`config.mk`:
```
export PLATFORM = ihp-sg13g2
export DESIGN_NAME = mem_port_flat
export DESIGN_NICKNAME = d
export VERILOG_FILES = /design/src/rtl/mem_port_if.sv /design/src/rtl/mem_port.sv /design/src/flat_wrapper.sv
export SDC_FILE = /design/constraint.sdc
export NUM_CORES = 1
export LEC_CHECK = 0
export BUFFER_PORTS_ARGS = -buffer_cell sg13g2_buf_2
export CORE_MARGIN = 24
export CORE_UTILIZATION = 55
export CTS_BUF_LIST = sg13g2_buf_8
export DETAILED_ROUTE_END_ITERATION = 10
export GPL_TIMING_DRIVEN = 0
export PLACE_DENSITY_LB_ADDON = 0.15
export SYNTH_ARGS = -nofsm -noshare
export SYNTH_HDL_FRONTEND = slang
export SYNTH_SLANG_ARGS = --single-unit
```
`constraint.sdc`:
```
create_clock -name clk -period 2.8 [get_ports clk]
set_input_delay 0.84 -clock clk [delete_from_list [all_inputs] [get_ports clk]]
set_output_delay 0.84 -clock clk [all_outputs]
set_load 0.005 [all_outputs]
```
`src/rtl/mem_port_if.sv`:
```
// mem_port_if: external memory bus between mem_port (master) and the memory (slave).
//
// Handshake: the master raises bus_req with bus_we/bus_adr/bus_wdata stable and
// holds all four until it samples bus_ack high on a rising clk edge; that edge
// completes the transfer (bus_rdata is valid in the same cycle as bus_ack on reads).
// bus_ack is meaningful only while bus_req is high and is ignored otherwise.
interface mem_port_if #(
   parameter int WIDTH = 8
) ();
   logic             bus_req;
   logic             bus_we;
   logic [WIDTH-1:0] bus_adr;
   logic [WIDTH-1:0] bus_wdata;
   logic [WIDTH-1:0] bus_rdata;
   logic             bus_ack;

   modport master (
      output bus_req, bus_we, bus_adr, bus_wdata,
      input  bus_rdata, bus_ack
   );

   modport slave (
      input  bus_req, bus_we, bus_adr, bus_wdata,
      output bus_rdata, bus_ack
   );
endinterface

```
`src/rtl/mem_port.sv`:
```
// mem_port: turns the multicycle controller's memread/memwrite strobes into one
// req/ack transaction on the external bus, registers read data into memdata and
// holds the controller (stall) while an access is outstanding.
// Optional macro MEM_TIMEOUT_EN: abort a request after TIMEOUT cycles without ack,
// pulsing err with done and returning all-ones read data.
module mem_port #(
   parameter int WIDTH   = 8,
   parameter int TIMEOUT = 15,
   parameter int CNTW    = 4
) (
   input  logic             clk,
   input  logic             rst,
   input  logic             memread,
   input  logic             memwrite,
   input  logic [WIDTH-1:0] adr,
   input  logic [WIDTH-1:0] writedata,
   output logic [WIDTH-1:0] memdata,
   output logic             stall,
   output logic             done,
   output logic             err,
   output logic [1:0]       state_dbg,
   mem_port_if.master       bus
);

   typedef enum logic [1:0] {
      IDLE = 2'd0,
      REQ  = 2'd1,
      DONE = 2'd2
   } state_t;

   state_t state;
   logic   strobe;

   assign strobe    = memread | memwrite;
   assign state_dbg = state;

`ifdef MEM_TIMEOUT_EN
   logic [CNTW-1:0] cnt;
   logic            timeout_hit;

   // The edge ending the TIMEOUT-th request cycle without ack is the abort edge.
   assign timeout_hit = (cnt == CNTW'(TIMEOUT - 1));
`else
   logic [CNTW-1:0] unused_timeout;

   assign unused_timeout = CNTW'(TIMEOUT);
   assign err            = 1'b0;
`endif

   // Hold the controller the same cycle a strobe shows up and for the whole request.
   always_comb begin
      stall = 1'b0;
      if (!rst) begin
         case (state)
            IDLE:    stall = strobe;
            REQ:     stall = 1'b1;
            default: stall = 1'b0;
         endcase
      end
   end

   // Transaction FSM with registered bus outputs, read-data register and done/err pulses.
   always_ff @(posedge clk) begin
      if (rst) begin
         state         <= IDLE;
         memdata       <= '0;
         bus.bus_req   <= 1'b0;
         bus.bus_we    <= 1'b0;
         bus.bus_adr   <= '0;
         bus.bus_wdata <= '0;
         done          <= 1'b0;
`ifdef MEM_TIMEOUT_EN
         err           <= 1'b0;
         cnt           <= '0;
`endif
      end else begin
         done <= 1'b0;
`ifdef MEM_TIMEOUT_EN
         err  <= 1'b0;
`endif
         case (state)
            IDLE: begin
               if (strobe) begin
                  // Write wins when both strobes are high.
                  bus.bus_adr   <= adr;
                  bus.bus_wdata <= writedata;
                  bus.bus_we    <= memwrite;
                  bus.bus_req   <= 1'b1;
                  state         <= REQ;
`ifdef MEM_TIMEOUT_EN
                  cnt           <= '0;
`endif
               end
            end
            REQ: begin
               if (bus.bus_ack) begin
                  if (!bus.bus_we) begin
                     memdata <= bus.bus_rdata;
                  end
                  bus.bus_req <= 1'b0;
                  done        <= 1'b1;
                  state       <= DONE;
               end
`ifdef MEM_TIMEOUT_EN
               else if (timeout_hit) begin
                  if (!bus.bus_we) begin
                     memdata <= '1;
                  end
                  bus.bus_req <= 1'b0;
                  done        <= 1'b1;
                  err         <= 1'b1;
                  state       <= DONE;
               end else begin
                  cnt <= cnt + 1'b1;
               end
`endif
            end
            DONE: begin
               // Strobes still high here belong to the access that just finished.
               state <= IDLE;
            end
            default: begin
               state <= IDLE;
            end
         endcase
      end
   end

endmodule
```
`src/flat_wrapper.sv`:
```
// flat-port wrapper written by rule: the top's interface ports become plain ports
module mem_port_flat 
#(
   parameter int WIDTH   = 8,
   parameter int TIMEOUT = 15,
   parameter int CNTW    = 4
)
  (clk, rst, memread, memwrite, adr, writedata, memdata, stall, done, err, state_dbg, bus_bus_req, bus_bus_we, bus_bus_adr, bus_bus_wdata, bus_bus_rdata, bus_bus_ack);
  mem_port_if #(.WIDTH(WIDTH)) bus_i ();
  input  logic clk;
  input  logic rst;
  input  logic memread;
  input  logic memwrite;
  input  logic [WIDTH-1:0] adr;
  input  logic [WIDTH-1:0] writedata;
  output logic [WIDTH-1:0] memdata;
  output logic stall;
  output logic done;
  output logic err;
  output logic [1:0] state_dbg;
  output wire logic [$bits(bus_i.bus_req)-1:0] bus_bus_req;
  output wire logic [$bits(bus_i.bus_we)-1:0] bus_bus_we;
  output wire logic [$bits(bus_i.bus_adr)-1:0] bus_bus_adr;
  output wire logic [$bits(bus_i.bus_wdata)-1:0] bus_bus_wdata;
  input wire logic [$bits(bus_i.bus_rdata)-1:0] bus_bus_rdata;
  input wire logic [$bits(bus_i.bus_ack)-1:0] bus_bus_ack;
  assign bus_bus_req = bus_i.bus_req;
  assign bus_bus_we = bus_i.bus_we;
  assign bus_bus_adr = bus_i.bus_adr;
  assign bus_bus_wdata = bus_i.bus_wdata;
  assign bus_i.bus_rdata = bus_bus_rdata;
  assign bus_i.bus_ack = bus_bus_ack;
  mem_port #(.WIDTH(WIDTH), .TIMEOUT(TIMEOUT), .CNTW(CNTW)) u_core (.clk(clk), .rst(rst), .memread(memread), .memwrite(memwrite), .adr(adr), .writedata(writedata), .memdata(memdata), .stall(stall), .done(done), .err(err), .state_dbg(state_dbg), .bus(bus_i));
endmodule
```
`ihp-sg13g2_excerpts/config.mk`:
```
# Some lines of ihp-sg13g2/config.mk
# The design's config.mk overrides what is set with ?=.
export DONT_USE_CELLS += \
sg13g2_lgcp_1 \
sg13g2_sighold \
sg13g2_slgcp_1 \
sg13g2_dfrbp_2
export CORE_MARGIN ?= 17.5
export PLACE_DENSITY ?= 0.65
export MIN_ROUTING_LAYER    ?= Metal2
export MAX_ROUTING_LAYER    ?= Metal5
```
`ihp-sg13g2_excerpts/tech.lef`:
```
# Some lines of ihp-sg13g2/lef/sg13g2_tech.lef
LAYER Metal2
  TYPE ROUTING ;
  DIRECTION VERTICAL ;
  PITCH 0.48 ;
  WIDTH 0.20 ;
END Metal2
LAYER Metal3
  TYPE ROUTING ;
  DIRECTION HORIZONTAL ;
  PITCH 0.42 ;
  WIDTH 0.20 ;
END Metal3
LAYER Metal4
  TYPE ROUTING ;
  DIRECTION VERTICAL ;
  PITCH 0.48 ;
  WIDTH 0.20 ;
END Metal4
LAYER Metal5
  TYPE ROUTING ;
  DIRECTION HORIZONTAL ;
  PITCH 0.42 ;
  WIDTH 0.20 ;
END Metal5
# Some lines of ihp-sg13g2/lef/sg13g2_stdcell.lef
SITE CoreSite
  CLASS CORE ;
  SIZE 0.48 BY 3.78 ;
END CoreSite
```
`ihp-sg13g2_excerpts/setRC.tcl`:
```
# Some lines of ihp-sg13g2/setRC.tcl
# Resistance in kohm and capacitance in pF, per um of wire. Final timing uses extracted values instead.
set_layer_rc -layer Metal2 -resistance 2.53519E-03 -capacitance 1.69121E-04
set_layer_rc -layer Metal3 -resistance 1.54329E-03 -capacitance 1.82832E-04
set_layer_rc -layer Metal4 -resistance 6.31424E-04 -capacitance 1.66454E-04
set_layer_rc -layer Metal5 -resistance 6.84051E-04 -capacitance 8.57431E-05
set_wire_rc -signal -resistance 2.07259E-03 -capacitance 1.73072E-04
set_wire_rc -clock -resistance 2.48603E-03 -capacitance 1.44812E-04
```
`ihp-sg13g2_excerpts/cells.lib`:
```
/* Excerpt of the cell library that the flow read, with its values unchanged. Cells: for some kinds
   of gate, the type with the most total area after synthesis of run 1. Some cells of the worst
   setup path after synthesis of run 1 are included. Some of that path's arcs have their delay
   table, with only the index points near the path's slews and loads. Other cells, attributes and
   tables are omitted. */
/* ihp-sg13g2/lib/sg13g2_stdcell_typ_1p20V_25C.lib */
library (sg13g2_stdcell_typ_1p20V_25C) {
  delay_model : table_lookup;
  capacitive_load_unit (1,pf);
  leakage_power_unit : "1pW";
  time_unit : "1ns";
  voltage_unit : "1V";
  nom_temperature : 25;
  nom_voltage : 1.2;
  operating_conditions (sg13g2_stdcell_typ_1p20V_25C) {
    process : 1;
    temperature : 25;
    voltage : 1.2;
  }
  lu_table_template (TIMING_DELAY_7x7ds1) {
    variable_1 : input_net_transition;
    variable_2 : total_output_net_capacitance;
  }
  cell (sg13g2_buf_1) {
    area : 7.2576;
    cell_leakage_power : 110.317;
    pin (X) {
      direction : "output";
      function : "A";
      max_capacitance : 0.3;
      timing () {
        related_pin : "A";
        timing_sense : positive_unate;
        timing_type : combinational;
        cell_fall (TIMING_DELAY_7x7ds1) {
          index_1 ("0.0186, 0.0966");
          index_2 ("0.001, 0.0234");
          values ( \
            "0.0526983, 0.107891", \
            "0.0854813, 0.142136" \
          );
        }
      }
    }
    pin (A) {
      direction : "input";
      capacitance : 0.00226339;
      rise_capacitance : 0.00229273;
      fall_capacitance : 0.00223405;
    }
  }
  cell (sg13g2_dfrbpq_1) {
    area : 48.9888;
    cell_leakage_power : 510.516;
    pin (Q) {
      direction : "output";
      function : "IQ";
      max_capacitance : 0.3;
    }
    pin (CLK) {
      direction : "input";
      capacitance : 0.00276968;
      rise_capacitance : 0.00296935;
      fall_capacitance : 0.00253673;
    }
    pin (D) {
      direction : "input";
      capacitance : 0.00141962;
      rise_capacitance : 0.00140953;
      fall_capacitance : 0.00142972;
    }
    pin (RESET_B) {
      direction : "input";
      capacitance : 0.00508666;
      rise_capacitance : 0.00509659;
      fall_capacitance : 0.00507838;
    }
    ff (IQ,IQN) {
      clear : "RESET_B'";
      clocked_on : "CLK";
      next_state : "D";
    }
  }
  cell (sg13g2_mux2_1) {
    area : 18.144;
    cell_leakage_power : 246.339;
    pin (X) {
      direction : "output";
      function : "(!S*A0)+(S*A1)";
      max_capacitance : 0.3;
    }
    pin (A0) {
      direction : "input";
      capacitance : 0.00278055;
      rise_capacitance : 0.00282301;
      fall_capacitance : 0.00273808;
    }
    pin (A1) {
      direction : "input";
      capacitance : 0.00288461;
      rise_capacitance : 0.0029269;
      fall_capacitance : 0.00284232;
    }
    pin (S) {
      direction : "input";
      capacitance : 0.00505031;
      rise_capacitance : 0.00509659;
      fall_capacitance : 0.00500403;
    }
  }
  cell (sg13g2_nor2b_1) {
    area : 9.072;
    cell_leakage_power : 130.258;
    pin (Y) {
      direction : "output";
      function : "!(A+!B_N)";
      max_capacitance : 0.3;
    }
    pin (A) {
      direction : "input";
      capacitance : 0.00292348;
      rise_capacitance : 0.00299738;
      fall_capacitance : 0.00284958;
    }
    pin (B_N) {
      direction : "input";
      capacitance : 0.00226593;
      rise_capacitance : 0.00229613;
      fall_capacitance : 0.00223574;
    }
  }
  cell (sg13g2_nor3_1) {
    area : 9.072;
    pin (Y) {
      direction : "output";
      function : "!(A+B+C)";
      max_capacitance : 0.3;
      timing () {
        related_pin : "B";
        timing_sense : negative_unate;
        timing_type : combinational;
        cell_rise (TIMING_DELAY_7x7ds1) {
          index_1 ("0.0186, 0.0966, 0.174");
          index_2 ("0.001, 0.0234, 0.039");
          values ( \
            "0.0713288, 0.270165, 0.406929", \
            "0.0964829, 0.298894, 0.436026", \
            "0.112423, 0.325133, 0.462346" \
          );
        }
      }
    }
    pin (A) {
      direction : "input";
      capacitance : 0.00301098;
      rise_capacitance : 0.00297013;
      fall_capacitance : 0.00305182;
    }
    pin (B) {
      direction : "input";
      capacitance : 0.00302226;
      rise_capacitance : 0.00301265;
      fall_capacitance : 0.00303188;
    }
    pin (C) {
      direction : "input";
      capacitance : 0.00289876;
      rise_capacitance : 0.00297618;
      fall_capacitance : 0.00282134;
    }
  }
}
```
; ---- Word level (Yosys, flattened, before mapping)
; Cells that the tools add are included.
[word_totals]
elab_cells = 29
ff_bits = 29
inputBits = 29
out_inout_bits = 31
[op_classes]
reduce_logical = 7
n_eq_ne = 3
muxes = 9
n_bitwise = 3
[ops]
columns = op, n
row1 = AND reduction 3 bit, 2
row2 = two-way mux 1 bit, 4
row3 = two-way mux 2 bit, 2
row4 = case mux 1 bit (2 select lines), 2
row5 = case mux 2 bit (2 select lines), 1
row6 = AND reduction 2 bit, 2
row7 = == test 2 x 1 -> 1 bit (second input constant), 1
row8 = zero test 2 bit, 1
row9 = inequality test 2 x 1 -> 1 bit (second input constant), 1
row10 = inequality test 2 bit (second input constant), 1
row11 = inverter 1 bit, 2
row12 = nonzero test 2 bit, 1
row13 = OR reduction 2 bit, 1
row14 = bitwise OR 1 bit, 1

; ---- Longest topological paths before layout
; Gate-level depths: netlist of run 1.
[logic_depth]
ltp_word = 3
ltp_mapped = 5
depth_no_buf = 3

; ---- Worst setup path after synthesis of run 1
; No wires, ideal clock.
[synth_path]
kind = input to output
startpoint = in rst
endpoint = out stall
t_arrival_ns = 1.078
required_time_ns = 1.960
setup_slack_ns = 0.882
n_path_buf = 1
stages = 2
cell_sequence = buf_1 > nor3_1
[synth_via]
elab_chain_len = 1
[synth_rtl]
columns = element, line_no
row1 = start: declaration, flat_wrapper.sv:11  ; input logic rst;
row2 = two-way mux 1 bit, mem_port.sv:53  ; if (!rst) begin
row3 = end: declaration, flat_wrapper.sv:17  ; output logic stall;
; Every way passes these cells.

; ---- Worst setup path in the final report of run 1
; Ends and elaborated chain as after synthesis.

; ---- The excerpt's cells in the synthesized netlist of run 1
[synth_cell_usage]
columns = cell, n, area_um2
row1 = dfrbpq_1, 29, 1420.7
row2 = nor2b_1, 49, 444.5
row3 = mux2_1, 24, 435.5
row4 = buf_1, 7, 50.8
row5 = nor3_1, 2, 18.1
row6 = types not in the excerpt (13), 19, 185.1
row7 = total, 130, 2554.7

; ---- Slew, load and delay along the worst setup path after synthesis of run 1
; No wires, ideal clock.
[synth_path_start]
kind = input to output
input_arrival_ns = 0.8400
[synth_arcs]
columns = cell, pins, edge_in_out, in_slew_ns, fanout, load_cap_pF, arc_delay_ns
row1 = buf_1, A -> X, fall -> fall, 0.0000, 8, 0.0199, 0.0912
row2 = nor3_1, B -> Y, fall -> rise, 0.0694, 2, 0.0075, 0.1465
[synth_capture]
t_arrival_ns = 1.0776
required_time_ns = 1.9600
setup_slack_ns = 0.8824

==> results.py, run 1 <==
metrics = {
    "run_status": {
        "outcome": "completed",
    },
    "logic_synthesis": {
        "yosysTopAreaCell": "dfrbpq_1",
        "synth_compound_area_frac": 0.0121,
        "ys_seq_area_frac": 0.556,
        "syn-instance-count": 130,
        "netlist_top_cells_count": "nor2b_1 (49), dfrbpq_1 (29), mux2_1 (24)",
        "yosysWarnings": 1,
        "yosysMostFrequentCell": "nor2b_1",
        "synth_mux_area_frac": 0.170,
        "syn_avg_cell_area_um2": 19.7,
        "synthTopCellsByArea": "dfrbpq_1 (56%), nor2b_1 (17%), mux2_1 (17%)",
        "post_synth_num_cell_types": 18,
        "yosys_most_used_dff": "dfrbpq_1",
        "syn_area_um2": 2550,
        "synth_comb_area_leader": "simple AND/OR/NAND/NOR gates",
        "synth_xor_area_frac": 0,
        "synth_simple_gate_area_share": 0.219,
        "ys_ff_latch": 29,
        "yosys.area.top_type_share": 0.556,
    },
    "die": {
        "pin_count": 60,
        "die_h_um": 116,
        "tap_cells": 0,
        "die_x_um": 116,
        "core_area_um2": 4350,
        "dieArea_um2": 13500,
        "start_util": 0.587,
        "rows": 17,
    },
    "place": {
        "placed_cell_area_um2": 3320,
        "gp_congestion": 0.538,
        "port_buffers": 57,
        "dp_hpwl_um": 4570,
    },
    "flow_run": {
        "cap_violations": 0,
    },
    "clock_network": {
        "path_clk_slew_ns": 0.02,
        "postCtsSetupBuffers": 0,
        "ctsHtreeMaxLevel": 3,
        "root_buffer": "buf_8",
        "cts-resized-gates": 0,
        "cts_buffers": 9,
        "cts_tree": "built",
        "clk_latency_ns": 0.16,
        "cts_buffer_depth": 2,
        "clock-sinks": 29,
        "ctsHoldBuffers": 0,
    },
    "sta": {
        "rsz0062_at_grt": "no",
        "finalCriticalPeriod_ns": 2.10,
        "max_freq_ghz": 0.477,
        "slew_viol_final": 0,
        "fin_skew_ns": 0.00384,
        "setup_viol_count_final": 0,
        "drv_fanout": 0,
        "slew_headroom": 0.890,
        "worstMarginPinSlew_ns": 0.275,
        "post-route-period-util": 0.749,
        "hold_viol_final": 0,
        "fin_setup_tns_ns": 0,
    },
    "global_routing": {
        "gr-usage-metal3": 0.0920,
        "grt_use_metal4": 0.00205,
        "antenna_found_initial": 0,
        "grt_pass1_wl_um": 8730,
        "overflow": 0,
        "grt_usage": 0.0595,
        "grt_start_max_net_pins": 9,
        "grt_pass1_vias": 1284,
        "grt_util_metal2": 0.151,
        "grt-busiest-layer": "Metal2",
    },
    "setup_path": {
        "r2r-end": "u_core.bus.bus_wdata[5]$_SDFFE_PP0P_",
        "regToRegStartpoint": "u_core.state_dbg[0]$_SDFFE_PP0P_",
        "slowest_stage": "nor3_1",
        "crit_required_ns": 1.96,
        "critPathLaunchType": "input port",
        "max_stage_delay_ns": 0.16,
        "r2r_slack_ns": 1.61,
        "rr_worst_depth": 6,
        "cp_cell_sequence": "buf_1 -> nor3_1 -> buf_2",
        "endpoint_kind": "output port",
        "crit_type": "in -> out",
        "crit_arrival_ns": 1.26,
        "cp_max_fo": 8,
    },
    "routing": {
        "drc": 0,
        "wl_metal2_um": 3060,
        "drt-pass1-iter-count": 4,
        "vias": 1111,
        "vias_per_cell": 4.77,
        "dr.first_iter.drc_count": 52,
        "wl_metal4_um": 127,
        "wl_metal3_um": 2420,
        "routed_wl_um": 5620,
        "routedWlPerCell_um": 24.1,
        "ant_nets": 0,
    },
    "final_layout": {
        "fillerInstances": 178,
        "layout-drive-gt1-share": 0.300,
        "ff_latch_area_um2": 1420,
        "multi_input_comb_area_um2": 1030,
        "antenna_cells": 0,
        "stdcell_area_um2": 3550,
        "area_growth_pct": 38.8,
        "nNetsFinal": 261,
    },
    "power": {
        "powerDensity_nw_per_um2": 307,
        "ir_worst_vdd_mv": 4.95,
        "p_leak_nw": 76.4,
    },
    "hold_path": {
        "worst_hold_startpoint": "u_core.bus.bus_req$_SDFFE_PP0P_",
        "hp-class": "reg -> reg",
        "worstHoldEndpoint": "u_core.bus.bus_req$_SDFFE_PP0P_",
        "holdPathStages": 2,
    },
}
## cells in the final DEF, fill, tap and decap left out, drive strengths merged
cell,netlist,final
buf,9,81
nor2b,49,49
dfrbpq,29,29
tiehi,1,29
mux2,24,24
nor2,5,5
inv,1,4
nand2,3,3
nor3,2,2
a21oi,2,2
a21o,1,1
nand3b,1,1
and2,1,1
nand2b,1,1
tielo,1,1
## cells by family after synthesis
logic type | after synthesis
multiplexers | 24
AND/OR/NAND/NOR | 62
buffers and inverters | 10
flip-flops | 29
AO/OA/AOI/OAI | 3
other | 2
## routing by layer
metal   part of all wire  up-vias
Metal1                 -      617
Metal2              0.54      477
Metal3              0.43       15
Metal4             0.023        2
Metal5           0.00089        -
## worst max path at each step
stage,start,to,slack (ns),cells past startpoint
2_1_floorplan,rst,stall,0.88,2
3_3_place_gp,rst,stall,0.72,3
3_5_place_dp,rst,stall,0.68,3
4_1_cts,rst,stall,0.68,3
5_1_grt,rst,stall,0.65,3
6_report,rst,stall,0.70,3
## stage by stage
step | instances | total power (W) | worst slack [ns] | hold WS [ns] | util
2_1_floorplan | 158 | 0.000681 | 0.882 | 0.285 | -
3_3_place_gp | 215 | 0.000725 | 0.724 | 0.289 | 0.753
3_5_place_dp | 221 | 0.000732 | 0.682 | 0.297 | 0.763
4_1_cts | 233 | 0.00109 | 0.682 | 0.304 | 0.816
5_1_grt | 233 | 0.00113 | 0.652 | 0.329 | 0.816
6_report | 233 | 0.00109 | 0.704 | 0.300 | 0.816
## registers in the layout, summed over array words and instances, names as in the netlist
register and cells:
u_core.bus.bus_req 1, u_core.done 1, u_core.bus.bus_wdata 8, u_core.state_dbg 2, u_core.memdata 8, u_core.bus.bus_adr 8
u_core.bus.bus_we 1
## worst max-delay path: cells and delay by family
kind / cells / cell delay [ns]
and+or+nand+nor: 1 / 0.16
buffers and inverters: 2 / 0.25
## where the power goes
group	internal [W]	switching [W]	total, W
Sequential	0.000598	0.00000932	0.000607
Clock	0.000238	0.000123	0.000361
Combinational	0.0000732	0.0000461	0.000119
Total	0.000909	0.000178	0.00109
## cell type report
class | instances | share of cell area
inverter | 1 | 0.00153
multi-input combinational | 89 | 0.289
tie | 30 | 0.0614
sequential | 29 | 0.401
buffer | 9 | 0.0251
clock inverter | 3 | 0.00460
clock buffer | 9 | 0.0598
timing repair buffer | 63 | 0.158
Note: power is estimated with default switching activity, not from simulation.
==> inputs of run 2 (changes only) <==
--- a/config.mk
+++ b/config.mk
@@ -7,7 +7,7 @@
 export LEC_CHECK = 0
 export BUFFER_PORTS_ARGS = -buffer_cell sg13g2_buf_2
 export CORE_MARGIN = 24
-export CORE_UTILIZATION = 55
+export CORE_UTILIZATION = 46
 export CTS_BUF_LIST = sg13g2_buf_8
 export DETAILED_ROUTE_END_ITERATION = 10
 export GPL_TIMING_DRIVEN = 0
==> constraint.sdc (replaced) <==
create_clock -name clk -period 1.86 [get_ports clk]
set_input_delay 0.558 -clock clk [delete_from_list [all_inputs] [get_ports clk]]
set_output_delay 0.558 -clock clk [all_outputs]
set_load 0.005 [all_outputs]
==> results.py, run 2 (synthesis results as in run 1) <==
metrics = {
    "sta": {
        "finalCriticalPeriod_ns": 1.50,
        "fin_setup_tns_ns": 0,
        "max_freq_ghz": 0.665,
        "rsz0062_at_grt": "no",
        "slew_viol_final": 0,
        "setup_viol_count_final": 0,
        "slew_headroom": 0.897,
        "worstMarginPinSlew_ns": 0.259,
        "finalHoldWorstSlack_ns": 0.305,
        "drv_fanout": 0,
        "post-route-period-util": 0.809,
        "fin_skew_ns": 0.000948,
        "hold_viol_final": 0,
    },
    "final_layout": {
        "nNetsFinal": 261,
        "top_regs": "u_core.bus.bus_adr x8, u_core.bus.bus_wdata x8, u_core.memdata x8",
        "fin_util": 0.664,
        "final_cell_mix": "buf_2 (57), nor2b_1 (49), dfrbpq_1 (29), tiehi (29), mux2_1 (24)",
        "layout-drive-gt1-share": 0.300,
        "fillerInstances": 279,
        "area_growth_pct": 38.8,
        "final_common_cell": "buf_2",
        "antenna_cells": 0,
    },
    "die": {
        "die_h_um": 123,
        "start_util": 0.478,
        "rows": 19,
        "tap_cells": 0,
        "core_area_um2": 5340,
        "die_x_um": 123,
        "pin_count": 60,
        "dieArea_um2": 15000,
    },
    "setup_path": {
        "slowest_stage": "nor3_1",
        "crit_required_ns": 1.30,
        "endpoint_kind": "output port",
        "crit_arrival_ns": 0.95,
        "crit_buf_inv": 2,
        "cp_cell_sequence": "buf_1 -> nor3_1 -> buf_2",
        "crit_type": "in -> out",
        "critPathLaunchType": "input port",
        "max_stage_delay_ns": 0.15,
        "cp_max_fo": 8,
        "cp_top_family": "buffers and inverters",
    },
    "routing": {
        "vias_per_cell": 4.61,
        "vias": 1075,
        "drt-pass1-iter-count": 4,
        "routed_wl_um": 5420,
        "ant_nets": 0,
        "dr.first_iter.drc_count": 63,
        "drc": 0,
        "routedWlPerCell_um": 23.2,
    },
    "clock_network": {
        "postCtsSetupBuffers": 0,
        "cts_buffer_depth": 2,
        "cts-resized-gates": 0,
        "cts_tree": "built",
        "ctsHtreeMaxLevel": 3,
        "root_buffer": "buf_8",
        "cts_buffers": 9,
        "ctsHoldBuffers": 0,
        "clk_latency_ns": 0.16,
        "path_clk_slew_ns": 0.02,
        "clock-sinks": 29,
    },
    "global_routing": {
        "antenna_found_initial": 0,
        "overflow": 0,
        "grt_usage": 0.0522,
        "grt_use_metal4": 0,
        "grt-busiest-layer": "Metal2",
        "grt_start_max_net_pins": 9,
        "grt_pass1_vias": 1235,
        "gr-usage-metal3": 0.0784,
        "grt_util_metal2": 0.137,
        "grt_pass1_wl_um": 8500,
    },
    "power": {
        "powerDensity_nw_per_um2": 460,
        "p_seq_frac": 0.561,
        "power.share.combinational": 0.110,
        "ir_worst_vdd_mv": 3.50,
        "p_total_w": 0.00163,
        "power.switching_w": 0.000261,
        "pwr-share-clk": 0.329,
        "intPower_w": 0.00137,
        "p_leak_nw": 134,
        "p_sw_frac": 0.160,
    },
    "place": {
        "port_buffers": 57,
        "dp_hpwl_um": 4480,
        "gp_congestion": 0.523,
    },
    "hold_path": {
        "hp-class": "reg -> reg",
    },
    "flow_run": {
        "cap_violations": 0,
    },
    "run_status": {
        "outcome": "completed",
    },
}
run 2: worst min-delay path, cell delays in order, from the launching register on:
cell      delay (ns)
dfrbpq_1        0.17
nand2_1         0.04
a21oi_1         0.05
run 2: cell type report:
cell class              instances  area, um2  area share
plain buffers                   9       88.9      0.0251
inverters                       1       5.44     0.00153
multi-input cells              89       1030       0.289
clock buffers                   9        212      0.0598
repair buffers                 63        561       0.158
flip-flops and latches         29       1420       0.401
tie cells                      30        218      0.0614
clock inverters                 3       16.3     0.00460
run 2: final timing paths:
check             slack, ns  cells after the start                                  to                        startpoint
setup / recovery       0.36                      3                               stall                               rst
hold / removal         0.31                      2     u_core.bus.bus_req$_SDFFE_PP0P_   u_core.bus.bus_req$_SDFFE_PP0P_
hold reg to reg        0.31                      2     u_core.bus.bus_req$_SDFFE_PP0P_   u_core.bus.bus_req$_SDFFE_PP0P_
setup reg to reg       0.66                      6  u_core.bus.bus_adr[0]$_SDFFE_PP0P_  u_core.state_dbg[0]$_SDFFE_PP0P_
run 2: metal layers:
metal / part of all wire / vias up / wire length, um
Metal1: - / 614 / -
Metal2: 0.57 / 450 / 3070
Metal3: 0.42 / 11 / 2290
Metal4: 0.0087 / 0 / 47
Metal5: 0 / - / 0
run 2: power groups by stage:
stage	combinational (W)	clock, W	sequential [W]
after floorplan	0.000106	0	0.000919
after global routing	0.000199	0.000578	0.000917
after CTS	0.000183	0.000549	0.000914
after detailed placement	0.000183	0	0.000920
final	0.000179	0.000537	0.000914
after global placement	0.000174	0	0.000919
run 2: through the flow:
stage / std cells / cell area, um2 / worst slack [ns]
floorplan: 158 / 2760 / 0.506
global placement: 215 / 3270 / 0.358
detailed placement: 221 / 3320 / 0.325
CTS: 233 / 3550 / 0.328
global route: 233 / 3550 / 0.300
finish: 233 / 3550 / 0.356
==> inputs of run 3 (changes only) <==
--- a/config.mk
+++ b/config.mk
@@ -7,7 +7,7 @@
 export LEC_CHECK = 0
 export BUFFER_PORTS_ARGS = -buffer_cell sg13g2_buf_2
 export CORE_MARGIN = 24
-export CORE_UTILIZATION = 46
+export CORE_UTILIZATION = 51
 export CTS_BUF_LIST = sg13g2_buf_8
 export DETAILED_ROUTE_END_ITERATION = 10
 export GPL_TIMING_DRIVEN = 0
==> constraint.sdc (replaced) <==
create_clock -name clk -period 1.6 [get_ports clk]
set_input_delay 0.48 -clock clk [delete_from_list [all_inputs] [get_ports clk]]
set_output_delay 0.48 -clock clk [all_outputs]
set_load 0.005 [all_outputs]
==> results.py, run 3 (synthesis results as in run 1) <==
metrics = {
    "routing": {
        "drt-pass1-iter-count": 6,
        "vias": 1085,
        "routedWlPerCell_um": 24.6,
        "vias_per_cell": 4.66,
        "wl_metal3_um": 2390,
        "drc": 0,
        "dr.first_iter.drc_count": 54,
        "ant_nets": 0,
        "wl_metal4_um": 51,
        "wl_metal2_um": 3300,
        "routed_wl_um": 5730,
    },
    "place": {
        "placed_cell_area_um2": 3320,
        "dp_cells": 221,
        "gp_congestion": 0.557,
        "dp_hpwl_um": 4640,
        "port_buffers": 57,
        "dpl_worst_slack_ns": 0.164,
    },
    "final_layout": {
        "top_regs": "u_core.bus.bus_adr x8, u_core.bus.bus_wdata x8, u_core.memdata x8",
        "layout-drive-gt1-share": 0.300,
        "area_growth_pct": 38.8,
        "antenna_cells": 0,
        "stdcell_count": 233,
        "stdcell_area_um2": 3550,
        "final_cell_mix": "buf_2 (57), nor2b_1 (49), dfrbpq_1 (29), tiehi (29), mux2_1 (24)",
        "fillerInstances": 234,
        "nNetsFinal": 261,
        "final_common_cell": "buf_2",
        "fin_util": 0.739,
    },
    "setup_path": {
        "crit_required_ns": 1.12,
        "crit_type": "in -> out",
        "cp_max_fo": 8,
        "crit_arrival_ns": 0.90,
        "critPathLaunchType": "input port",
        "endpoint_kind": "output port",
    },
    "clock_network": {
        "cts-resized-gates": 0,
        "cts_tree": "built",
        "cts_buffers": 9,
        "ctsHoldBuffers": 0,
        "clk_latency_ns": 0.16,
        "root_buffer": "buf_8",
        "cts_buffer_depth": 2,
        "clock-sinks": 29,
        "postCtsSetupBuffers": 0,
        "path_clk_slew_ns": 0.02,
        "ctsHtreeMaxLevel": 3,
    },
    "sta": {
        "rsz0062_at_grt": "no",
        "slew_headroom": 0.883,
        "fin_setup_tns_ns": 0,
        "hold_viol_final": 0,
        "max_freq_ghz": 0.726,
        "finalCriticalPeriod_ns": 1.38,
        "setup_viol_count_final": 0,
        "post-route-period-util": 0.860,
        "drv_fanout": 0,
        "fin_skew_ns": 0.00126,
        "setup_ws_ns": 0.223,
        "worstMarginPinSlew_ns": 0.294,
        "slew_viol_final": 0,
    },
    "global_routing": {
        "grt_pass1_wl_um": 8470,
        "overflow": 0,
        "antenna_found_initial": 0,
        "grt_start_max_net_pins": 9,
        "grt_usage": 0.0586,
        "grt_pass1_vias": 1199,
    },
    "die": {
        "pin_count": 60,
        "die_x_um": 119,
        "dieArea_um2": 14100,
        "die_h_um": 119,
        "core_area_um2": 4800,
        "tap_cells": 0,
        "rows": 18,
        "start_util": 0.532,
    },
    "power": {
        "p_leak_nw": 100,
        "powerDensity_nw_per_um2": 535,
        "ir_worst_vdd_mv": 6.09,
    },
    "hold_path": {
        "hp-class": "reg -> reg",
    },
    "flow_run": {
        "cap_violations": 0,
    },
    "run_status": {
        "outcome": "completed",
    },
}
## run 3: cell counts in the layout (fill, tap and decap cells not counted)
No cell type changed its count.
## run 3: final timing paths
check / start / to / slack, ns / depth (start not counted)
worst min-delay path: u_core.bus.bus_req$_SDFFE_PP0P_ / u_core.bus.bus_req$_SDFFE_PP0P_ / 0.30 / 2
worst max register to register: u_core.state_dbg[0]$_SDFFE_PP0P_ / u_core.bus.bus_adr[4]$_SDFFE_PP0P_ / 0.39 / 6
worst max-delay path: rst / stall / 0.22 / 3
worst min register to register: u_core.bus.bus_req$_SDFFE_PP0P_ / u_core.bus.bus_req$_SDFFE_PP0P_ / 0.30 / 2
## run 3: cell type report
type	count	area, um2	area share
flip-flops and latches	29	1420	0.401
multi-input cells	89	1030	0.289
repair buffers	63	561	0.158
tie cells	30	218	0.0614
clock buffers	9	212	0.0598
plain buffers	9	88.9	0.0251
clock inverters	3	16.3	0.00460
inverters	1	5.44	0.00153
## run 3: stage by stage
stage / total power, W / hold WS [ns]
3_5_place_dp: 0.00128 / 0.298
6_report: 0.00190 / 0.298
4_1_cts: 0.00192 / 0.305
5_1_grt: 0.00197 / 0.321
3_3_place_gp: 0.00127 / 0.288
2_1_floorplan: 0.00119 / 0.285
## run 3: metal layers
metal,track usage,part of all wire,up-vias
Metal1,-,-,616
Metal5,0,0,-
Metal2,0.155,0.57,461
Metal4,0,0.0089,0
Metal3,0.0870,0.42,8
## run 3: power by group
| part | internal [W] | total (W) | switching [W] |
|---|---|---|---|
| Clock | 0.000417 | 0.000624 | 0.000207 |
| Combinational | 0.000128 | 0.000211 | 0.0000825 |
| Sequential | 0.00105 | 0.00106 | 0.0000161 |
| Total | 0.00159 | 0.00190 | 0.000306 |
## run 3: critical path: stages
cell and delay [ns]:
buf_1 0.13, nor3_1 0.16, buf_2 0.12
